`src/rtl/dbg_exec_pkg.sv`:
```
// Shared encodings for the debug execution controller: commands, FSM states
// and stop causes reported back to the debug unit.
package dbg_exec_pkg;

  typedef enum logic [2:0] {
    CMD_NOP     = 3'd0,
    CMD_RUN     = 3'd1,
    CMD_STEP    = 3'd2,
    CMD_PAUSE   = 3'd3,
    CMD_CLR_CNT = 3'd4
  } cmd_e;

  typedef enum logic [1:0] {
    ST_IDLE   = 2'd0,
    ST_RUN    = 2'd1,
    ST_STEP   = 2'd2,
    ST_HALTED = 2'd3
  } state_e;

  typedef enum logic [1:0] {
    CAUSE_NONE = 2'd0,
    CAUSE_STEP = 2'd1,
    CAUSE_BKPT = 2'd2,
    CAUSE_STOP = 2'd3
  } cause_e;

  // Slot index width; a single slot still needs a 1-bit index port.
  function automatic int idx_w(input int n);
    return (n > 1) ? $clog2(n) : 1;
  endfunction

endpackage

```
`src/rtl/dbg_exec_controller_bkpt_match.sv`:
```
// PC breakpoint slots: per-slot address/enable registers with a write port
// and a parallel comparator OR-reduced into a single hit.
module bkpt_match
  import dbg_exec_pkg::*;
#(
  parameter int DWORD  = 32,
  parameter int N_BKPT = 4,
  parameter int IDX_W  = idx_w(N_BKPT)
) (
  input  logic             i_clock,
  input  logic             i_reset,
  input  logic             i_wr,
  input  logic [IDX_W-1:0] i_idx,
  input  logic [DWORD-1:0] i_addr,
  input  logic             i_en,
  input  logic [DWORD-1:0] i_pc,
  output logic             o_hit
);

  logic [N_BKPT-1:0] match;

  for (genvar g = 0; g < N_BKPT; g++) begin : g_slot
    logic [DWORD-1:0] addr_q, addr_d;
    logic             en_q, en_d;

    always_comb begin
      addr_d = addr_q;
      en_d   = en_q;
      if (i_wr && (i_idx == IDX_W'(g))) begin
        addr_d = i_addr;
        en_d   = i_en;
      end
    end

    always_ff @(posedge i_clock) begin
      if (!i_reset) begin
        addr_q <= '0;
        en_q   <= 1'b0;
      end else begin
        addr_q <= addr_d;
        en_q   <= en_d;
      end
    end

    assign match[g] = en_q && (addr_q == i_pc);
  end

  assign o_hit = |match;

endmodule

```
`src/rtl/dbg_exec_controller.sv`:
```
// Debug execution controller: turns debug-unit commands into a data-path
// clock enable with run/step/pause, PC breakpoints, HALT latching and a cycle counter.
module dbg_exec_controller
  import dbg_exec_pkg::*;
#(
  parameter int DWORD  = 32,
  parameter int N_BKPT = 4,
  parameter int CNT_W  = 16
) (
  input  logic                      i_clock,
  input  logic                      i_reset,
  input  logic                      i_cmd_valid,
  input  logic [2:0]                i_cmd,
  input  logic [CNT_W-1:0]          i_cmd_count,
  input  logic                      i_bkpt_wr,
  input  logic [idx_w(N_BKPT)-1:0]  i_bkpt_idx,
  input  logic [DWORD-1:0]          i_bkpt_addr,
  input  logic                      i_bkpt_en,
  input  logic                      i_hlt,
  input  logic [DWORD-1:0]          i_pc_value,
  output logic                      o_dp_enable,
  output logic                      o_cmd_ready,
  output logic                      o_busy,
  output logic                      o_done,
  output logic [1:0]                o_stop_cause,
  output logic                      o_paused,
  output logic [DWORD-1:0]          o_cycle_count
);

  state_e           state_q, state_d;
  cause_e           cause_q, cause_d;
  logic             first_q, first_d;
  logic [CNT_W-1:0] rem_q, rem_d;
  logic [DWORD-1:0] cnt_q, cnt_d;
  logic             done_q, done_d;
  logic             paused_q, paused_d;

  logic bp_hit, busy, cmd_acc, hit_hlt, hit_bp, dp_en, pause, exhaust, stop;

  bkpt_match #(.DWORD(DWORD), .N_BKPT(N_BKPT)) u_bkpt (
    .i_clock (i_clock),
    .i_reset (i_reset),
    .i_wr    (i_bkpt_wr),
    .i_idx   (i_bkpt_idx),
    .i_addr  (i_bkpt_addr),
    .i_en    (i_bkpt_en),
    .i_pc    (i_pc_value),
    .o_hit   (bp_hit)
  );

  assign busy    = (state_q == ST_RUN) || (state_q == ST_STEP);
  assign cmd_acc = i_cmd_valid && (state_q != ST_HALTED);
  assign hit_hlt = busy && i_hlt;
  // The first busy cycle ignores breakpoints so a run can leave a breakpoint PC.
  assign hit_bp  = busy && bp_hit && !first_q;
  assign dp_en   = busy && !hit_hlt && !hit_bp;
  assign pause   = busy && cmd_acc && (i_cmd == CMD_PAUSE);
  assign exhaust = (state_q == ST_STEP) && dp_en && (rem_q == CNT_W'(1));
  assign stop    = hit_hlt || hit_bp || pause || exhaust;

  always_comb begin
    state_d  = state_q;
    cause_d  = cause_q;
    paused_d = paused_q;
    first_d  = busy ? 1'b0 : first_q;
    rem_d    = rem_q;
    done_d   = stop;

    case (state_q)
      ST_IDLE: begin
        if (cmd_acc && (i_cmd == CMD_RUN)) begin
          state_d = ST_RUN;
          first_d = 1'b1;
        end else if (cmd_acc && (i_cmd == CMD_STEP)) begin
          state_d = ST_STEP;
          first_d = 1'b1;
          rem_d   = (i_cmd_count == '0) ? CNT_W'(1) : i_cmd_count;
        end
      end
      ST_RUN, ST_STEP: begin
        if ((state_q == ST_STEP) && dp_en) rem_d = rem_q - CNT_W'(1);
        if (hit_hlt) begin
          state_d  = ST_HALTED;
          cause_d  = CAUSE_STOP;
          paused_d = 1'b0;
        end else if (hit_bp) begin
          state_d  = ST_IDLE;
          cause_d  = CAUSE_BKPT;
          paused_d = 1'b0;
        end else if (pause) begin
          state_d  = ST_IDLE;
          cause_d  = CAUSE_STOP;
          paused_d = 1'b1;
        end else if (exhaust) begin
          state_d  = ST_IDLE;
          cause_d  = CAUSE_STEP;
          paused_d = 1'b0;
        end
      end
      default: ;
    endcase

    // Clear beats increment; a stop in the same cycle drops the clear command.
    cnt_d = cnt_q;
    if (cmd_acc && (i_cmd == CMD_CLR_CNT) && !stop) cnt_d = '0;
    else if (dp_en && !(&cnt_q))                    cnt_d = cnt_q + DWORD'(1);
  end

  always_ff @(posedge i_clock) begin
    if (!i_reset) begin
      state_q  <= ST_IDLE;
      cause_q  <= CAUSE_NONE;
      paused_q <= 1'b0;
      first_q  <= 1'b0;
      rem_q    <= '0;
      cnt_q    <= '0;
      done_q   <= 1'b0;
    end else begin
      state_q  <= state_d;
      cause_q  <= cause_d;
      paused_q <= paused_d;
      first_q  <= first_d;
      rem_q    <= rem_d;
      cnt_q    <= cnt_d;
      done_q   <= done_d;
    end
  end

  assign o_dp_enable   = dp_en;
  assign o_cmd_ready   = (state_q != ST_HALTED);
  assign o_busy        = busy;
  assign o_done        = done_q;
  assign o_stop_cause  = cause_q;
  assign o_paused      = paused_q;
  assign o_cycle_count = cnt_q;

endmodule
```
`config.mk`:
```
export PLATFORM = ihp-sg13g2
export DESIGN_NAME = dbg_exec_controller
export DESIGN_NICKNAME = d
export VERILOG_FILES = /design/src/rtl/dbg_exec_pkg.sv /design/src/rtl/dbg_exec_controller_bkpt_match.sv /design/src/rtl/dbg_exec_controller.sv
export SDC_FILE = /design/constraint.sdc
export NUM_CORES = 1
export LEC_CHECK = 0
export BUFFER_PORTS_ARGS = -buffer_cell sg13g2_buf_2
export CAP_MARGIN = 20
export CELL_PAD_IN_SITES_DETAIL_PLACEMENT = 2
export CELL_PAD_IN_SITES_GLOBAL_PLACEMENT = 2
export CORE_MARGIN = 24
export CORE_UTILIZATION = 43
export DETAILED_ROUTE_END_ITERATION = 7
export GPL_TIMING_DRIVEN = 0
export PLACE_DENSITY_LB_ADDON = 0.1
export SKIP_CTS_REPAIR_TIMING = 1
export SYNTH_ARGS = -nofsm -noshare
export SYNTH_HDL_FRONTEND = slang
export SYNTH_SLANG_ARGS = --single-unit
```
`constraint.sdc`:
```
create_clock -name i_clock -period 6.1 [get_ports i_clock]
set_clock_uncertainty 0.05 [all_clocks]
set_input_delay 1.22 -clock i_clock [delete_from_list [all_inputs] [get_ports i_clock]]
set_output_delay 1.22 -clock i_clock [all_outputs]
set_load 0.03 [all_outputs]
```
==> results of run 1 <==
==> synth_stat cells (3+ instances only) <==
| cell | count |
|---|---|
| a21o_1 | 6 |
| a21oi_1 | 104 |
| a221oi_1 | 4 |
| a22oi_1 | 11 |
| and2_1 | 75 |
| and3_1 | 5 |
| and4_1 | 9 |
| buf_1 | 63 |
| buf_2 | 13 |
| buf_4 | 8 |
| buf_8 | 6 |
| dfrbpq_1 | 187 |
| inv_1 | 26 |
| mux2_1 | 74 |
| nand2_1 | 106 |
| nand2b_1 | 101 |
| nand3_1 | 36 |
| nand4_1 | 36 |
| nor2_1 | 34 |
| nor2b_1 | 12 |
| nor3_1 | 25 |
| nor4_1 | 27 |
| nor4_2 | 7 |
| o21ai_1 | 57 |
| or3_1 | 3 |
| xnor2_1 | 107 |
| xor2_1 | 11 |
==> report_power, final <==
| group | total, mW | switching (mW) | internal (mW) |
|---|---|---|---|
| logic | 0.358 | 0.224 | 0.133 |
| registers | 1.74 | 0.0210 | 1.72 |
| clock network | 1.19 | 0.408 | 0.781 |
| total | 3.29 | 0.653 | 2.63 |
==> flip-flops by register name, summed over array words and instances, names as in the netlist <==
name and count:
u_bkpt.g_slot.addr_q 128, o_cycle_count 32, rem_q 16, u_bkpt.g_slot.en_q 4
o_stop_cause 2, state_q 2, first_q 1, o_done 1
o_paused 1
==> worst max path at each step <==
stage,startpoint,to,cells past startpoint
final,i_pc_value[0],o_dp_enable,13
after global routing,i_pc_value[0],o_dp_enable,13
after CTS,i_pc_value[0],o_dp_enable,13
after global placement,i_pc_value[0],o_dp_enable,12
after detailed placement,i_pc_value[0],o_dp_enable,13
after floorplan,i_pc_value[21],o_dp_enable,11
==> cell usage in the layout (no fill, tap or decap), types with 3 or more instances in the layout <==
cell type | netlist | routed
dfrbpq_1 | 187 | 187
tiehi | 1 | 187
buf_2 | 13 | 128
buf_1 | 63 | 123
xnor2_1 | 107 | 107
nand2_1 | 106 | 106
a21oi_1 | 104 | 104
nand2b_1 | 101 | 101
and2_1 | 75 | 75
mux2_1 | 74 | 74
o21ai_1 | 57 | 57
buf_8 | 6 | 39
nand3_1 | 36 | 36
nand4_1 | 36 | 36
nor2_1 | 34 | 34
inv_1 | 26 | 31
nor4_1 | 27 | 27
nor3_1 | 25 | 25
buf_16 | 0 | 16
nor2b_1 | 12 | 12
xor2_1 | 11 | 11
a22oi_1 | 11 | 11
and4_1 | 9 | 9
buf_4 | 8 | 8
nor4_2 | 7 | 7
a21o_1 | 6 | 6
and3_1 | 5 | 5
a221oi_1 | 4 | 4
or3_1 | 3 | 3
==> per-layer routing <==
layer	track usage, %	wire length [µm]	up-vias	part of all wire (%)
Metal1	-	-	4767	-
Metal2	28.34	31230	4472	55
Metal3	16.45	24020	192	42
Metal4	0.5621	1811	0	3.2
Metal5	0	0	-	0
==> critical path, cell delays in order <==
cell and delay [ns]:
buf_2 0.10, xnor2_1 0.17, nand4_1 0.26, nor4_1 0.24
nand4_1 0.18, and4_1 0.16, buf_2 0.11, o21ai_1 0.10
buf_4 0.12, buf_1 0.19, inv_1 0.11, buf_1 0.14
buf_2 0.14
==> per-stage QoR <==
step,hold WS (ns),area [µm²],total power [mW]
floorplan,0.2219,20770,1.961
global placement,0.2357,21810,2.081
detailed placement,0.2430,22250,2.106
CTS,0.2506,23780,3.289
global route,0.2752,23780,3.385
finish,0.2491,23780,3.287
==> area by class of cell <==
| class | count | area share [%] |
|---|---|---|
| Clock buffer | 49 | 6.325 |
| Multi-Input combinational cell | 863 | 39.02 |
| Buffer | 90 | 3.502 |
| Inverter | 26 | 0.5951 |
| Tie cell | 187 | 5.707 |
| Sequential cell | 187 | 38.52 |
| Timing Repair Buffer | 175 | 6.218 |
| Clock inverter | 5 | 0.1144 |
==> cells by family after synthesis <==
group	synth area share [%]
flops	47.17
mux	6.913
other cells	0.03737
compound gates	8.827
xor+xnor	8.819
simple gates	23.22
buf+inv	5.017
==> results.yml, run 1 <==
synth:
  synth_area_leaders: "dfrbpq_1 (47%), xnor2_1 (8.0%), mux2_1 (6.9%), a21oi_1 (4.9%), nand2b_1 (4.7%)"
  ys.warnings.count: 1
  syn_inst: 1167
  synth_seq_cells: 187
  yosysTopAreaCellShare_pct: 47.17
  synth.lib_cells_used.distinct: 36
  synth_ff_type: "dfrbpq_1"
  yosys.area.top_type: "dfrbpq_1"
  avgSynthCellArea_um2: 16.64
  synth_seq_area_share_pct: 47.17
  synth_area_um2: 19420
placed_design:
  place_congestion: 0.5115
  place_hpwl_mm: 46.04
  dp_worst_setup_slack_ns: 1.512
  port-buffer-count: 115
  placed_cells: 1528
power_and_ir_drop:
  p_leak_nw: 1363
  powerDensity_nw_per_um2: 138.2
  vdd_drop_max_uv: 3123
global_routing:
  track_usage_pct: 11.01
  grt_pass1_vias: 10240
  grt_overflow_total: 0
  grt_max_degree: 17
  grt_pass1_wl_mm: 83.38
  antenna_found_initial: 0
worst_setup_path:
  crit_path_max_fanout: 8
  reg2reg_slack_ns: 3.42
  critPathRequiredTime_ns: 4.83
  r2r_start: "o_cycle_count[1]"
  crit_path_end_kind: "output port"
  r2r_end: "o_cycle_count[20]"
  start_kind: "input pin"
  reg2regPathDepth: 14
  crit_type: "input pin to output port"
  cp.arrival_ns: 3.24
hold_path:
  min_path_type: "register to register"
  holdPathStages: 2
  worstHoldStart: "rem_q[8]"
  hold_end: "rem_q[8]"
drt:
  drt_wl_total_mm: 57.05
  vias: 9431
  vias_per_cell: 5.961
  route.detailed.drc: 0
  ant_nets: 0
  routedWlPerCell_um: 36.06
  drtIter0Drc: 526
  dr.pass1.iters: 4
floorplan:
  dieArea_um2: 67870
  ioPinCount: 130
  start_util_pct: 44.03
  die_width_um: 260.5
  tapCellCount: 0
  die_y_um: 260.5
  num_rows: 55
  core_area_um2: 44110
sta:
  worst_pin_slew_ns: 0.4162
  timing.final.ws_setup_ns: 1.586
  period_share_pct: 74.00
  fmax_mhz: 221.5
  max_slew_margin_pct: 83.40
  rsz0062_at_grt: "false"
  setup_tns_ns: 0
  drv_fanout: 1
  slew_viol_final: 0
  setup_viol: 0
  hold_viol_final: 0
  period_needed_ns: 4.514
flow_run:
  maxCapViolCount: 0
final_layout:
  multi_input_area_um2: 9279
  seqCellArea_um2: 9161
  diodes: 0
  final_layout_size_suffix_gt1_share_pct: 12.96
  instances_no_fill: 1582
  syn_to_final_growth_pct: 22.45
  fill_cells: 2767
  fin_nets: 1670
  fin_util_pct: 53.92
clock_tree:
  clkTransAtPathRegs_ns: 0.03
  clock_path_buffers: 3
  cts_buffers: 49
  clkLatencyLatePin_ns: 0.39
  cts.sinks: 187
  cts_root_buf: "buf_8"
  htreeDepth: 5
  cts_tree: "built"
run_status:
  status: "finished with violations"
  failed_checks: "fanout limit"
No activity file was read; power rests on OpenSTA's default activity.
==> run 2, diff against run 1 <==
--- a/config.mk
+++ b/config.mk
@@ -5,12 +5,13 @@
 export SDC_FILE = /design/constraint.sdc
 export NUM_CORES = 1
 export LEC_CHECK = 0
+export ABC_AREA = 1
 export BUFFER_PORTS_ARGS = -buffer_cell sg13g2_buf_2
 export CAP_MARGIN = 20
 export CELL_PAD_IN_SITES_DETAIL_PLACEMENT = 2
 export CELL_PAD_IN_SITES_GLOBAL_PLACEMENT = 2
 export CORE_MARGIN = 24
-export CORE_UTILIZATION = 43
+export CORE_UTILIZATION = 38
 export DETAILED_ROUTE_END_ITERATION = 7
 export GPL_TIMING_DRIVEN = 0
 export PLACE_DENSITY_LB_ADDON = 0.1
==> constraint.sdc (replaced) <==
create_clock -name i_clock -period 4.3 [get_ports i_clock]
set_clock_uncertainty 0.05 [all_clocks]
set_input_delay 0.86 -clock i_clock [delete_from_list [all_inputs] [get_ports i_clock]]
set_output_delay 0.86 -clock i_clock [all_outputs]
set_load 0.03 [all_outputs]
==> results.yml, run 2 <==
clock_tree:
  htreeDepth: 5
  clkTransAtPathRegs_ns: 0.03
  clock_path_buffers: 3
  clkLatencyLatePin_ns: 0.38
  cts_tree: "built"
  cts_root_buf: "buf_8"
  cts_buffers: 49
  cts.sinks: 187
synth:
  synth_seq_cells: 187
  avgSynthCellArea_um2: 14.47
  synth_area_leaders: "dfrbpq_1 (48%), a21oi_1 (7.9%), o21ai_1 (7.9%), inv_1 (5.8%), nor2_1 (4.5%)"
  synth_area_um2: 18990
  synthTopCellsByCount: "inv_1 (203), dfrbpq_1 (187), a21oi_1 (166), o21ai_1 (165), nor2_1 (117)"
  yosys.area.top_type: "dfrbpq_1"
  synth_ff_type: "dfrbpq_1"
  ys.warnings.count: 1
  synth.lib_cells_used.distinct: 33
  synth_seq_area_share_pct: 48.23
  yosysMostFrequentCell: "inv_1"
  yosysTopAreaCellShare_pct: 48.23
  syn_inst: 1313
sta:
  rsz0062_at_grt: "false"
  worst_pin_slew_ns: 0.3314
  max_slew_margin_pct: 86.78
  hold_viol_final: 0
  slew_viol_final: 0
  fmax_mhz: 263.6
  setup_tns_ns: 0
  period_share_pct: 88.24
  drv_fanout: 1
  setup_viol: 0
  period_needed_ns: 3.794
floorplan:
  die_y_um: 271.6
  core_area_um2: 48930
  num_rows: 58
  start_util_pct: 38.82
  die_width_um: 271.6
  tapCellCount: 0
  ioPinCount: 130
  dieArea_um2: 73750
power_and_ir_drop:
  power_mw: 4.988
  powerDensity_nw_per_um2: 213.3
  p_leak_nw: 1653
  vdd_drop_max_uv: 5557
worst_setup_path:
  crit_path_end_kind: "output port"
  crit_path_max_fanout: 8
  cp.arrival_ns: 2.88
  start_kind: "input pin"
  crit_type: "input pin to output port"
  critPathRequiredTime_ns: 3.39
global_routing:
  track_usage_pct: 11.81
  grt_pass1_wl_mm: 94.20
  antenna_found_initial: 0
  grt_pass1_vias: 11240
  grt_max_degree: 17
  grt_overflow_total: 0
final_layout:
  multi_input_area_um2: 8023
  largest_reg_flops: 128
  seqCellArea_um2: 9161
  final_cell_mix: "inv_1 (208), dfrbpq_1 (187), tiehi (187), a21oi_1 (166), o21ai_1 (165)"
  final_layout_size_suffix_gt1_share_pct: 13.34
  syn_to_final_growth_pct: 23.13
  fill_cells: 3308
  diodes: 0
  largest_register: "u_bkpt.g_slot.addr_q"
  fin_area_um2: 23390
  fin_nets: 1820
  final_common_cell: "inv_1"
  instances_no_fill: 1732
drt:
  dr.pass1.iters: 5
  ant_nets: 0
  vias_per_cell: 5.945
  vias: 10300
  drtIter0Drc: 574
  drt_wl_total_mm: 65.89
  route.detailed.drc: 0
  routedWlPerCell_um: 38.04
placed_design:
  place_area_um2: 21860
  place_hpwl_mm: 54.69
  port-buffer-count: 117
  place_congestion: 0.5269
  placed_cells: 1678
run_status:
  failed_checks: "fanout limit"
  status: "finished with violations"
flow_run:
  maxCapViolCount: 0
hold_path:
  min_path_type: "register to register"
[run 2: cell families (layout without fill, tap and decap cells)]
kind of cell,count (synthesis),count (layout),share of synthesized area [%]
simple gates,415,415,19.21
compound gates,379,379,19.13
buf+inv,280,513,9.495
flops,187,187,48.23
xor+xnor,51,51,3.897
other cells,1,187,0.03821
[run 2: path summary, 6_finish.rpt]
kind                            depth (start not counted)                  startpoint                         end  slack [ns]
worst max-delay path                                   15              i_pc_value[17]                 o_dp_enable        0.51
worst min-delay path                                    2  u_bkpt.g_slot[2].addr_q[4]  u_bkpt.g_slot[2].addr_q[4]        0.25
worst max register to register                         16            o_cycle_count[0]           o_cycle_count[10]        1.29
worst min register to register                          2  u_bkpt.g_slot[2].addr_q[4]  u_bkpt.g_slot[2].addr_q[4]        0.25
[run 2: per-layer routing]
layer	track usage [%]	wire, µm	part of all wire, %	vias to the layer above
Metal1	-	-	-	5163
Metal2	27.19	32460	49	4917
Metal3	20.21	31170	47	210
Metal4	0.5110	2219	3.4	6
Metal5	0	40	0.061	-
[run 2: through the flow]
step                setup slack (ns)  utilization, %  hold slack (ns)
global placement              0.7480           43.74           0.2371
CTS                           0.5380           47.79           0.2499
floorplan                      1.506               -           0.2191
detailed placement            0.5407           44.66           0.2389
global route                  0.3310           47.79           0.2614
finish                        0.5059           47.79           0.2463
[run 2: layout make-up]
class,count,share of cell area [%]
clock buffers,49,6.431
flip-flops and latches,187,39.17
clock inverters,5,0.1164
tie cells,187,5.803
inverters,203,4.725
multi-input cells,845,34.31
plain buffers,77,2.987
repair buffers,179,6.462
[run 2: critical path, cell delays in order]
cell     delay, ns
buf_2         0.09
inv_1         0.08
nor2_1        0.10
nor4_1        0.28
nand4_1       0.15
nor3_1        0.22
nand3_1       0.13
nand2_1       0.06
nor2_1        0.08
nor2_1        0.17
nor2_1        0.10
buf_4         0.11
buf_1         0.19
buf_4         0.15
buf_2         0.12
[run 2: where the power goes]
part / internal (mW) / switching, mW / total (mW)
Sequential: 2.49 / 0.0579 / 2.55
Combinational: 0.229 / 0.487 / 0.716
Clock: 1.11 / 0.614 / 1.73
==> run 3, diff against run 2 <==
--- a/config.mk
+++ b/config.mk
@@ -15,6 +15,7 @@
 export DETAILED_ROUTE_END_ITERATION = 7
 export GPL_TIMING_DRIVEN = 0
 export PLACE_DENSITY_LB_ADDON = 0.1
+export REMOVE_ABC_BUFFERS = 1
 export SKIP_CTS_REPAIR_TIMING = 1
 export SYNTH_ARGS = -nofsm -noshare
 export SYNTH_HDL_FRONTEND = slang
==> results.yml, run 3 (synthesized netlist as in run 2, its figures left out) <==
run_status:
  status: "finished with violations"
  failed_checks: "fanout limit"
final_layout:
  largest_reg_flops: 128
  syn_to_final_growth_pct: 21.47
  fin_area_um2: 23070
  diodes: 0
  largest_register: "u_bkpt.g_slot.addr_q"
  final_layout_size_suffix_gt1_share_pct: 13.72
  fin_nets: 1793
  final_common_cell: "inv_1"
  final_cell_mix: "inv_1 (208), dfrbpq_1 (187), tiehi (187), a21oi_1 (166), o21ai_1 (165)"
  instances_no_fill: 1705
flow_run:
  maxCapViolCount: 0
power_and_ir_drop:
  p_leak_nw: 1673
  vdd_drop_max_uv: 10440
  powerDensity_nw_per_um2: 212.4
placed_design:
  place_hpwl_mm: 45.49
  placed_cells: 1651
  place_congestion: 0.5166
  port-buffer-count: 129
  place_area_um2: 21540
hold_path:
  min_path_type: "register to register"
drt:
  drt_wl_total_mm: 55.50
  routedWlPerCell_um: 32.55
  drtIter0Drc: 436
  dr.pass1.iters: 4
  route.detailed.drc: 0
  vias_per_cell: 5.724
  vias: 9760
  ant_nets: 0
global_routing:
  antenna_found_initial: 0
  grt_pass1_wl_mm: 83.02
  use_metal4_pct: 0.06461
  grt_max_degree: 17
  track_usage_pct: 10.04
  grt_overflow_total: 0
  metal3_usage_pct: 16.83
  top_usage_layer: "Metal2"
  use_metal2_pct: 23.94
  grt_pass1_vias: 10850
sta:
  max_slew_margin_pct: 79.15
  period_needed_ns: 3.572
  hold_viol_final: 0
  drv_fanout: 1
  setup_viol: 0
  fmax_mhz: 280.0
  slew_viol_final: 0
  worst_pin_slew_ns: 0.5228
  setup_tns_ns: 0
  holdWs_ns: 0.2394
  period_share_pct: 83.06
  rsz0062_at_grt: "false"
worst_setup_path:
  start_kind: "input pin"
  crit_path_max_fanout: 8
  critPathRequiredTime_ns: 4.51
  cp.arrival_ns: 3.78
  crit_type: "input pin to register"
  crit_path_end_kind: "register"
clock_tree:
  clock_path_buffers: 3
  cts.sinks: 187
  cts_buffers: 49
  cts_tree: "built"
  clkTransAtPathRegs_ns: 0.03
  clkLatencyLatePin_ns: 0.38
  htreeDepth: 5
  cts_root_buf: "buf_8"
floorplan:
  ioPinCount: 130
  core_area_um2: 48930
  die_width_um: 271.6
  dieArea_um2: 73750
  die_y_um: 271.6
  start_util_pct: 38.82
  num_rows: 58
  tapCellCount: 0
## run 3: cell types whose count changed in the layout (fill, tap and decap cells not counted)
cell and change:
buf_1 -30, buf_16 -2, buf_2 +11, buf_4 -4, buf_8 -2
## run 3: worst max-delay path: stages
cell	delay [ns]
buf_2	0.07
inv_1	0.11
nor2_1	0.07
nor4_1	0.35
nand4_1	0.27
nor2_1	0.14
nand3_1	0.12
nand2_1	0.05
nor2_1	0.07
nor2_1	0.15
nor2_1	0.07
buf_1	0.13
buf_1	0.19
nand3_1	0.08
nand2_1	0.11
nand2_1	0.08
nand2_1	0.06
buf_1	0.18
buf_1	0.22
buf_1	0.22
o21ai_1	0.09
a21oi_2	0.05
## run 3: worst paths after layout
kind / start / to / slack, ns / cells past startpoint
worst max-delay path: i_pc_value[26] / o_cycle_count[17] / 0.73 / 22
worst min-delay path: u_bkpt.g_slot[2].en_q / u_bkpt.g_slot[2].en_q / 0.24 / 2
worst max register to register: u_bkpt.g_slot[0].addr_q[5] / o_cycle_count[17] / 1.17 / 21
worst min register to register: u_bkpt.g_slot[2].en_q / u_bkpt.g_slot[2].en_q / 0.24 / 2
## run 3: through the flow
step	util, %	worst slack (ns)	total power, mW
finish	47.15	0.7284	4.902
global route	47.15	0.3855	5.086
CTS	47.15	0.7079	4.922
detailed placement	44.02	0.2993	3.217
global placement	42.54	-0.7626	3.168
floorplan	-	0.9008	2.932
## run 3: area by class of cell
class | count | area [µm²]
clock buffer | 49 | 1504
clock inverter | 5 | 27.22
fill | 3302 | 25860
inverter | 203 | 1105
multi-input combinational | 845 | 8023
sequential | 187 | 9161
tie | 187 | 1357
timing repair buffer | 229 | 1896
## run 3: where the power goes
group / switching [mW] / internal [mW] / total (mW)
registers: 0.0517 / 2.49 / 2.54
logic: 0.446 / 0.212 / 0.658
clock network: 0.594 / 1.11 / 1.70
total: 1.09 / 3.81 / 4.90
## run 3: metal layers
layer   wire [µm]  part of all wire (%)  vias to the layer above
Metal1          -                     -                     5096
Metal2      28820                    52                     4556
Metal3      25870                    47                      108
Metal4        804                   1.4                        0
Metal5          0                     0                        -
